==> src/rtl/serial_subtractor.sv <==
// serial_subtractor
//
// Bit-serial subtractor: computes (X - Y - B_IN) mod 2^WIDTH, one bit per
// clock, LSB first. It uses a single full-subtractor cell and a borrow
// flip-flop, trading latency for area. A START/BUSY/DONE handshake frames
// each operation. DIFF and B_OUT hold the previous result until the edge
// that raises DONE.
//
// Optional feature: define SERIAL_SUB_OVF_EN to add the OVF port, a
// registered two's-complement overflow flag that updates together with DIFF.
//
// Ports
//   CLK    in   clock, rising edge
//   RST_N  in   synchronous active-low reset; takes priority over START
//   START  in   request, sampled only in IDLE
//   X      in   minuend [WIDTH], captured on the accepted START edge
//   Y      in   subtrahend [WIDTH], captured on the accepted START edge
//   B_IN   in   borrow-in, captured on the accepted START edge
//   DIFF   out  registered difference [WIDTH]
//   B_OUT  out  registered borrow-out (1 iff X < Y + B_IN, unsigned)
//   BUSY   out  high during the WIDTH bit-step cycles
//   DONE   out  one-cycle pulse when DIFF/B_OUT are new
//   OVF    out  signed overflow (only with SERIAL_SUB_OVF_EN)
//
// state  | meaning
// -------+-----------------------------------------------
// IDLE   | waiting for START; result registers hold
// SHIFT  | one bit-step per cycle, LSB first
// DONE_S | result just published, DONE high for one cycle

module serial_subtractor #(
  parameter int WIDTH = 4
) (
  input  logic             CLK,
  input  logic             RST_N,
  input  logic             START,
  input  logic [WIDTH-1:0] X,
  input  logic [WIDTH-1:0] Y,
  input  logic             B_IN,
  output logic [WIDTH-1:0] DIFF,
  output logic             B_OUT,
  output logic             BUSY,
`ifdef SERIAL_SUB_OVF_EN
  output logic             DONE,
  output logic             OVF
`else
  output logic             DONE
`endif
);

  localparam int CW = $clog2(WIDTH + 1);

  localparam logic [1:0] IDLE   = 2'd0;
  localparam logic [1:0] SHIFT  = 2'd1;
  localparam logic [1:0] DONE_S = 2'd2;

  logic [1:0]       state;
  logic [CW-1:0]    cnt;
  logic [WIDTH-1:0] x_sr;
  logic [WIDTH-1:0] y_sr;
  logic [WIDTH-1:0] res_sr;
  logic             borrow;

  logic             bit_x;
  logic             bit_y;
  logic             bit_d;
  logic             bit_b;
  logic [WIDTH-1:0] res_next;
  logic             last_step;

`ifdef SERIAL_SUB_OVF_EN
  // Operand sign bits are consumed by the shifters before the final step,
  // so keep copies for the overflow decision.
  logic x_msb_q;
  logic y_msb_q;
`endif

  // Full-subtractor cell on the current LSBs.
  always_comb begin
    bit_x    = x_sr[0];
    bit_y    = y_sr[0];
    bit_d    = bit_x ^ bit_y ^ borrow;
    bit_b    = (~bit_x & bit_y) | (~(bit_x ^ bit_y) & borrow);
    // Written as shift-then-overwrite so WIDTH=1 needs no empty slice.
    res_next = res_sr >> 1;
    res_next[WIDTH-1] = bit_d;
    last_step = (cnt == CW'(WIDTH - 1));
  end

  always_ff @(posedge CLK) begin
    if (!RST_N) begin
      state  <= IDLE;
      cnt    <= '0;
      x_sr   <= '0;
      y_sr   <= '0;
      res_sr <= '0;
      borrow <= 1'b0;
      DIFF   <= '0;
      B_OUT  <= 1'b0;
`ifdef SERIAL_SUB_OVF_EN
      x_msb_q <= 1'b0;
      y_msb_q <= 1'b0;
      OVF     <= 1'b0;
`endif
    end else begin
      case (state)
        IDLE: begin
          if (START) begin
            x_sr   <= X;
            y_sr   <= Y;
            borrow <= B_IN;
            cnt    <= '0;
            res_sr <= '0;
`ifdef SERIAL_SUB_OVF_EN
            x_msb_q <= X[WIDTH-1];
            y_msb_q <= Y[WIDTH-1];
`endif
            state  <= SHIFT;
          end
        end

        SHIFT: begin
          x_sr   <= x_sr >> 1;
          y_sr   <= y_sr >> 1;
          res_sr <= res_next;
          borrow <= bit_b;
          cnt    <= cnt + CW'(1);
          if (last_step) begin
            DIFF  <= res_next;
            B_OUT <= bit_b;
`ifdef SERIAL_SUB_OVF_EN
            // The bit produced on the last step is the result sign bit.
            OVF   <= (x_msb_q != y_msb_q) & (bit_d != x_msb_q);
`endif
            state <= DONE_S;
          end
        end

        DONE_S: begin
          state <= IDLE;
        end

        default: begin
          state <= IDLE;
        end
      endcase
    end
  end

  assign BUSY = (state == SHIFT);
  assign DONE = (state == DONE_S);

endmodule

==> config.mk <==
export PLATFORM = asap7
export DESIGN_NAME = serial_subtractor
export DESIGN_NICKNAME = d
export VERILOG_FILES = /design/src/rtl/serial_subtractor.sv
export SDC_FILE = /design/constraint.sdc
export NUM_CORES = 1
export LEC_CHECK = 0
export BUFFER_PORTS_ARGS = -buffer_cell BUFx2_ASAP7_75t_R
export CAP_MARGIN = 10
export CORE_MARGIN = 1.2
export CORE_UTILIZATION = 43
export CORNER = TC
export CTS_CLUSTER_DIAMETER = 20
export CTS_CLUSTER_SIZE = 40
export DETAILED_ROUTE_END_ITERATION = 10
export PLACE_DENSITY = 0.65
export SYNTH_ARGS = -nofsm -noshare
export SYNTH_HDL_FRONTEND = slang
export SYNTH_SLANG_ARGS = --single-unit
==> constraint.sdc <==
# times in ps, capacitances in fF
create_clock -name CLK -period 245 [get_ports CLK]
set_input_delay 36.75 -clock CLK [delete_from_list [all_inputs] [get_ports CLK]]
set_output_delay 36.75 -clock CLK [all_outputs]
set_load 10 [all_outputs]
==> impl_metrics.tcl, run 1 <==
set metrics [dict create \
    fmax_mhz 4274 \
    pwr_density_cell_mw_per_mm2 11450 \
    nets 144 \
    grt_pass1_vias 1028 \
    synth_cell_types 22 \
    synth_xor_area_frac 0 \
    grt_pass1_wl_um 404 \
    layout.cells.non_filler 172 \
    synth_comb_area_leader "compound AO/OA/AOI/OAI gates" \
    cp_top_family "flip-flops" \
    fp.dieH_um 8.278 \
    dr.pass1.iters 2 \
    crit_start "state[0]$_SDFFE_PN0P_" \
    hold_buffers 0 \
    cap_violations 0 \
    place_inst 167 \
    ys_top_cells_by_count "DFFHQNx1 (22), INVx1 (18), OA21x2 (14)" \
    ys_seq_area_frac 0.4318 \
    startpoint_type "flip-flop" \
    synth_top_area_share 0.4318 \
    syn_nets 123 \
    cp.required_ps 208 \
    clk_latency_ps 47 \
    drive_above_1_share 0.4615 \
    slew_viol_final 0 \
    syn_area_um2 14.86 \
    fin_crit_sh 0.9551 \
    worstMarginPinSlew_ps 79.27 \
    synthCells 110 \
    clockBufferDepth 2 \
    hp-start "Y[0]" \
    final.setup.tns_ps 0 \
    hold_class "in2reg" \
    rows 21 \
    drc 0 \
    fp.dieW_um 8.278 \
    cts.reportedPaths.clkPinSlew_ps 37 \
    grt_util_all_layers 0.04606 \
    cp_slowest_cell "DFFHQNx1" \
    synth_area_leaders "DFFHQNx1 (43%), OA21x2 (9.6%), AOI221x1 (8.2%)" \
    ant_nets 0 \
    finalCriticalPeriod_ps 234.0 \
    ir_drop_uv 5658 \
    p_leak_nw 14.76 \
    area_growth_pct 18.74 \
    worstPathCellList "INVx3, NAND2x2, INVx1, BUFx3" \
    setup_viol 0 \
    finalWorstSetupSlack_ps 11.01 \
    pin_count 19 \
    initial_utilization 0.4493 \
    ys_warn_count 1 \
    preCtsSetupSlack_ps 19.34 \
    yosysTopAreaCell "DFFHQNx1" \
    async_flop_share 0 \
    dieArea_um2 68.53 \
    cts_root_buffer "BUFx2" \
    slew_headroom 0.7523 \
    yosysMostFrequentCell "DFFHQNx1" \
    gp_congestion 0.4490 \
    synth-seq-cells 22 \
    rsz0062_at_grt "no" \
    via_per_inst 5.453 \
    cp_slowest_stage_delay_ps 70 \
    htreeDepth 1 \
    avgRoutedWirePerCell_um 1.384 \
    antenna_cells 0 \
    synthSimpleGateAreaFrac 0.1747 \
    initialDrtViolationCount 9 \
    grt_max_degree 16 \
    place_hpwl_um 184.8 \
    syn_area_per_cell_um2 0.1351 \
    status "complete, no violations" \
    synth-compound-area-share 0.2767 \
    numPortBuffers 18 \
    arrival_ps 197 \
    vias 938 \
    fin_skew_ps 4.246 \
    cts_made_buffers 3 \
    core_area_um2 33.07 \
    wirelength_um 238 \
    cts_tree "done" \
    end_kind "output port" \
    gr-total-overflow 0 \
    ys.flop_type "DFFHQNx1" \
    yosys.area_share.adder 0.01374 \
    crit_fanout 9 \
    reg2reg_from "cnt[0]$_SDFFE_PN0P_" \
    criticalPathCategory "reg2out" \
    hold_viol 0 \
    cts.sinks 22 \
    path_buf_inv 3 \
]
## final timing paths
path	endpoint	slack [ps]	depth (start not counted)
max	BUSY	11	4
max reg2reg	DIFF[3]$_SDFFE_PN0P_	17	3
min reg2reg	y_sr[2]$_SDFFE_PN0P_	60	1
min	y_sr[0]$_SDFFE_PN0P_	12	3
## timing repair
action	4_1_cts	5_1_grt
setup buffers	1	0
setup endpoints to repair	1	1
gates resized for setup	3	1
pin swaps	1	0
## area by class of cell
type	count	area (µm²)
inverter	19	0.8602
multi-input combinational	62	6.969
sequential	22	6.415
clock buffer	4	0.3353
fill	170	15.43
timing repair buffer	23	1.837
tap	42	1.225
## placed cells by master, fill, tap and decap left out
master    count
DFFHQNx1     22
BUFx2        19
INVx1        18
OA21x2       14
NAND2x1       9
OA211x2       7
AOI221x1      6
BUFx3         6
AND2x2        4
NOR2x1        4
AO32x1        3
AND3x1        2
AO21x1        2
OR2x2         2
OR4x2         2
AND4x2        2
INVx3         1
NAND2x2       1
OAI21x1       1
OR5x1         1
OR3x1         1
FAx1          1
BUFx4f        1
BUFx6f        1
## stage by stage
stage          instance area [µm²]  utilization   power, W  hold WS [ps]
3_3_place_gp                 17.12       0.5176  0.0001537         61.04
2_1_floorplan                14.86            -  0.0001475         51.26
5_1_grt                      17.64       0.5335  0.0002086         10.65
3_5_place_dp                 17.12       0.5176  0.0001540         60.82
4_1_cts                      17.63       0.5331  0.0002028         11.67
6_report                     17.64       0.5335  0.0002020         12.25
## metal layers
metal	part of all wire	vias up	wire (µm)	global-route usage
M6	0	0	0	0
M2	0.41	479	97	0.08983
M1	-	413	-	-
M7	0	-	0	0
M4	0.076	12	18	0.02072
M5	0.046	0	11	0.02214
M3	0.46	34	110	0.09243
## state kept, by name, summed over array words and instances, names as in the netlist
name / count
B_OUT: 1
DIFF: 4
borrow: 1
cnt: 3
res_sr: 3
state: 2
x_sr: 4
y_sr: 4
## worst register-to-register path, stage by stage, from the launching register on
cell and delay, ps:
DFFHQNx1 73, OR5x1 84, OR2x2 38, OA211x2 35
## power by group
group / internal, W / leakage (nW) / switching [W]
combinational: 0.0000166 / 9.52 / 0.0000181
sequential: 0.000112 / 4.90 / 0.00000387
clock: 0.0000201 / 0.341 / 0.0000316
## cell families (layout without fill, tap and decap cells)
| group | after synthesis | count (layout) |
|---|---|---|
| AO/OA/AOI/OAI | 33 | 33 |
| adder cells (fa/ha/maj) | 1 | 1 |
| buffers and inverters | 26 | 46 |
| flip-flops | 22 | 22 |
| AND/OR/NAND/NOR | 28 | 28 |
No activity file was read; power rests on OpenSTA's default activity.
==> inputs of run 2 (changes only) <==
--- a/config.mk
+++ b/config.mk
@@ -10,10 +10,13 @@
 export CORE_MARGIN = 1.2
 export CORE_UTILIZATION = 43
 export CORNER = TC
+export CTS_BUF_LIST = BUFx4_ASAP7_75t_R BUFx8_ASAP7_75t_R BUFx16f_ASAP7_75t_R
 export CTS_CLUSTER_DIAMETER = 20
 export CTS_CLUSTER_SIZE = 40
 export DETAILED_ROUTE_END_ITERATION = 10
+export GPL_TIMING_DRIVEN = 1
 export PLACE_DENSITY = 0.65
+export SKIP_CTS_REPAIR_TIMING = 1
 export SYNTH_ARGS = -nofsm -noshare
 export SYNTH_HDL_FRONTEND = slang
 export SYNTH_SLANG_ARGS = --single-unit
==> impl_metrics.tcl, run 2 (synthesis gave the netlist of run 1 again) <==
set metrics [dict create \
    holdWs_ps 10.27 \
    ff_latch_area_um2 6.415 \
    p_leak_nw 15.36 \
    grt_util_all_layers 0.04564 \
    htreeDepth 1 \
    power.internal_w 0.0001657 \
    setup_viol 0 \
    avgRoutedWirePerCell_um 1.383 \
    slew_headroom 0.7508 \
    gp_congestion 0.4490 \
    preCtsSetupSlack_ps 19.34 \
    dieArea_um2 68.53 \
    cp_slowest_cell "DFFHQNx1" \
    numPortBuffers 18 \
    dr.pass1.iters 2 \
    finalCriticalPeriod_ps 237.9 \
    core_area_um2 33.07 \
    cp.required_ps 208 \
    ant_nets 0 \
    cts_root_buffer "BUFx4" \
    hold_class "in2reg" \
    power.share.combinational 0.165 \
    layout.cells.non_filler 175 \
    cts_tree "done" \
    criticalPathCategory "reg2out" \
    grt_pass1_vias 1022 \
    end_kind "output port" \
    seq_power_share 0.528 \
    top_regs "DIFF (4), x_sr (4), y_sr (4)" \
    cts.reportedPaths.clkPinSlew_ps 24 \
    initial_utilization 0.4493 \
    rows 21 \
    fp.dieH_um 8.278 \
    place_hpwl_um 184.8 \
    wirelength_um 242 \
    pwr_density_cell_mw_per_mm2 12170 \
    pin_count 19 \
    startpoint_type "flip-flop" \
    fin_crit_sh 0.9711 \
    drive_above_1_share 0.4737 \
    crit_fanout 10 \
    via_per_inst 5.640 \
    vias 987 \
    hold_viol 0 \
    slew_viol_final 0 \
    cts_made_buffers 3 \
    multiInputGateArea_um2 6.969 \
    final_util 0.5459 \
    area_growth_pct 21.49 \
    fp.dieW_um 8.278 \
    gr-total-overflow 0 \
    fin_skew_ps 2.748 \
    worstPathCellList "BUFx3, NAND2x2, INVx1, BUFx3" \
    clockBufferDepth 2 \
    arrival_ps 201 \
    final_cell_mix "DFFHQNx1 (22), INVx1 (18), BUFx2 (16)" \
    cap_violations 0 \
    cts.sinks 22 \
    clk_latency_ps 52 \
    m4_length_um 18 \
    final.setup.tns_ps 0 \
    p_sw_w 0.00005393 \
    place_inst 167 \
    initialDrtViolationCount 9 \
    nets 147 \
    finalWorstSetupSlack_ps 7.075 \
    layout_commonest_cell "DFFHQNx1" \
    crit_top_cell "BUFx3" \
    drc 0 \
    rsz0062_at_grt "no" \
    worstMarginPinSlew_ps 79.75 \
    cp_slowest_stage_delay_ps 56 \
    grt_pass1_wl_um 399 \
    status "complete, no violations" \
    m2_length_um 97 \
    antenna_cells 0 \
    fmax_mhz 4203 \
    p_sw_frac 0.2455 \
    wl_m3_um 114 \
    grt_max_degree 16 \
    nFillCells 166 \
    ir_drop_uv 6257 \
    p_clk_frac 0.307 \
]
==> run 2: changes by cell type in the layout (fill, tap and decap cells not counted), sizes merged <==
cell	delta
BUF	+3
==> run 2: final cells by class <==
type                            instances  area share
Timing Repair Buffer                   26      0.1163
Multi-Input combinational cell         62      0.3861
Sequential cell                        22      0.3554
Tap cell                               42     0.06785
Inverter                               19     0.04766
Clock buffer                            4     0.02666
==> run 2: routing by layer <==
layer	global-route usage	up-vias	share of wire
M1	-	419	-
M2	0.08983	522	0.40
M3	0.09057	34	0.47
M4	0.02072	12	0.074
M5	0.02214	0	0.045
M6	0	0	0
M7	0	-	0
==> run 2: power by group through the flow <==
| stage | Sequential [W] | Clock (W) | Combinational, W |
|---|---|---|---|
| final | 0.000116 | 0.0000675 | 0.0000363 |
| after global routing | 0.000116 | 0.0000715 | 0.0000384 |
| after CTS | 0.000116 | 0.0000677 | 0.0000340 |
| after detailed placement | 0.000120 | 0 | 0.0000338 |
| after global placement | 0.000120 | 0 | 0.0000336 |
| after floorplan | 0.000120 | 0 | 0.0000279 |
==> run 2: worst max-delay path, delay by kind of cell, from the launching register on <==
family / cells / cell delay, ps
buf+inv: 3 / 72
flops: 1 / 56
simple gates: 1 / 19
==> run 2: final timing paths <==
| path | from | to | slack (ps) | depth (start not counted) |
|---|---|---|---|---|
| worst max register to register | cnt[0]$_SDFFE_PN0P_ | DIFF[3]$_SDFFE_PN0P_ | 17 | 3 |
| worst min register to register | y_sr[2]$_SDFFE_PN0P_ | y_sr[2]$_SDFFE_PN0P_ | 62 | 1 |
| worst min-delay path | Y[0] | y_sr[0]$_SDFFE_PN0P_ | 10 | 3 |
| worst max-delay path | state[1]$_SDFFE_PN0P_ | BUSY | 7 | 4 |
==> run 2: per-stage QoR <==
stage	power, W	cell area [µm²]
detailed placement	0.0001540	17.12
global placement	0.0001537	17.12
finish	0.0002197	18.05
floorplan	0.0001475	14.86
global route	0.0002261	18.05
CTS	0.0002174	17.60
==> inputs of run 3 (changes only) <==
==> constraint.sdc (replaced) <==
# times in ps, capacitances in fF
create_clock -name CLK -period 290 [get_ports CLK]
set_input_delay 43.5 -clock CLK [delete_from_list [all_inputs] [get_ports CLK]]
set_output_delay 43.5 -clock CLK [all_outputs]
set_load 10 [all_outputs]
==> impl_metrics.tcl, run 3 (synthesis gave the netlist of run 1 again) <==
set metrics [dict create \
    status "complete, no violations" \
    pwr_density_cell_mw_per_mm2 10490 \
    pin_count 19 \
    dieArea_um2 68.53 \
    numPortBuffers 18 \
    final.setup.tns_ps 0 \
    end_kind "output port" \
    rsz0062_at_grt "no" \
    place_hpwl_um 172.2 \
    criticalPathCategory "reg2out" \
    cts_tree "done" \
    cts.reportedPaths.clkPinSlew_ps 24 \
    slew_headroom 0.7418 \
    nFillCells 180 \
    fp.dieW_um 8.278 \
    final_cell_mix "DFFHQNx1 (21), INVx1 (18), BUFx2 (18)" \
    finalWorstSetupSlack_ps 14.58 \
    p_clk_frac 0.316 \
    initialDrtViolationCount 7 \
    layout_commonest_cell "DFFHQNx1" \
    p_sw_w 0.00004549 \
    cts_root_buffer "BUFx4" \
    arrival_ps 232 \
    vias 961 \
    hold_class "in2reg" \
    design_power_total_w 0.0001833 \
    rows 21 \
    fmax_mhz 3631 \
    power.internal_w 0.0001378 \
    cp.required_ps 247 \
    area_growth_pct 17.57 \
    fin_crit_sh 0.9497 \
    worstMarginPinSlew_ps 82.63 \
    cap_violations 0 \
    htreeDepth 1 \
    via_per_inst 5.653 \
    fp.dieH_um 8.278 \
    ff2ff_setup_slack_ps 55 \
    ant_nets 0 \
    top_regs "DIFF (4), x_sr (4), y_sr (4)" \
    crit_fanout 9 \
    p_sw_frac 0.2482 \
    grt_max_degree 16 \
    p_leak_nw 14.54 \
    power.share.combinational 0.148 \
    clockBufferDepth 2 \
    antenna_cells 0 \
    core_area_um2 33.07 \
    slew_viol_final 0 \
    hold_viol 0 \
    drive_above_1_share 0.4531 \
    grt_pass1_wl_um 397 \
    gp_congestion 0.4494 \
    seq_power_share 0.536 \
    startpoint_type "flip-flop" \
    ir_drop_uv 5676 \
    finalCriticalPeriod_ps 275.4 \
    wirelength_um 231 \
    hp-start "X[0]" \
    preCtsSetupSlack_ps 54.29 \
    cts_made_buffers 3 \
    crit_start "state[0]$_SDFFE_PN0P_" \
    setup_viol 0 \
    dr.pass1.iters 4 \
    cts.sinks 22 \
    grt_pass1_vias 957 \
    drc 0 \
    initial_utilization 0.4493 \
    fin_skew_ps 2.849 \
    avgRoutedWirePerCell_um 1.359 \
    clk_latency_ps 53 \
    reg2reg_from "state[0]$_SDFFE_PN0P_" \
    grt_util_all_layers 0.04564 \
    nets 142 \
    gr-total-overflow 0 \
]
## run 3: changes by cell type in the layout (fill, tap and decap cells not counted)
cell | before | now
BUFx2 | 16 | 18
DFFHQNx2 | 0 | 1
BUFx6f | 1 | 0
NAND2x2 | 1 | 0
INVx2 | 0 | 1
BUFx3 | 9 | 3
INVx3 | 1 | 0
NAND2x1 | 9 | 10
DFFHQNx1 | 22 | 21
## run 3: routing by layer
| layer | vias to the layer above | track usage | wire [µm] |
|---|---|---|---|
| M1 | 409 | - | - |
| M2 | 502 | 0.09307 | 96 |
| M3 | 37 | 0.08593 | 105 |
| M4 | 13 | 0.02011 | 17 |
| M5 | 0 | 0.02530 | 12 |
| M6 | 0 | 0 | 0 |
| M7 | - | 0 | 0 |
## run 3: worst paths after layout
check	depth (start not counted)	to
hold reg to reg	1	y_sr[1]$_SDFFE_PN0P_
hold / removal	3	x_sr[0]$_SDFFE_PN0P_
setup reg to reg	3	DIFF[3]$_SDFFE_PN0P_
setup / recovery	4	BUSY
## run 3: through the flow
| stage | cells | cell area, µm² | hold WS (ps) | utilization |
|---|---|---|---|---|
| after floorplan | 110 | 14.86 | 58.01 | - |
| after global placement | 166 | 16.97 | 61.14 | 0.5132 |
| after detailed placement | 166 | 16.97 | 60.49 | 0.5132 |
| after CTS | 170 | 17.45 | 17.93 | 0.5278 |
| after global routing | 170 | 17.47 | 17.97 | 0.5282 |
| final | 170 | 17.47 | 17.78 | 0.5282 |
## run 3: final cells by class
class                      instances  area (µm²)  share of cell area
multi-input combinational         62       6.911              0.3957
timing repair buffer              21       1.575             0.09015
inverter                          19      0.8456             0.04841
clock buffer                       4      0.4811             0.02755
tap                               42       1.225             0.07012
sequential                        22       6.430              0.3681
## run 3: power groups by stage
| stage | sequential [W] | clock [W] | combinational (W) |
|---|---|---|---|
| floorplan | 0.000101 | 0 | 0.0000236 |
| global placement | 0.000102 | 0 | 0.0000273 |
| detailed placement | 0.000102 | 0 | 0.0000273 |
| CTS | 0.0000981 | 0.0000585 | 0.0000275 |
| global route | 0.0000985 | 0.0000615 | 0.0000289 |
| finish | 0.0000982 | 0.0000579 | 0.0000272 |
## run 3: critical path: stages, from the launching register on
cell and delay, ps:
DFFHQNx2 78, INVx2 30, NAND2x1 20, INVx1 12, BUFx2 38
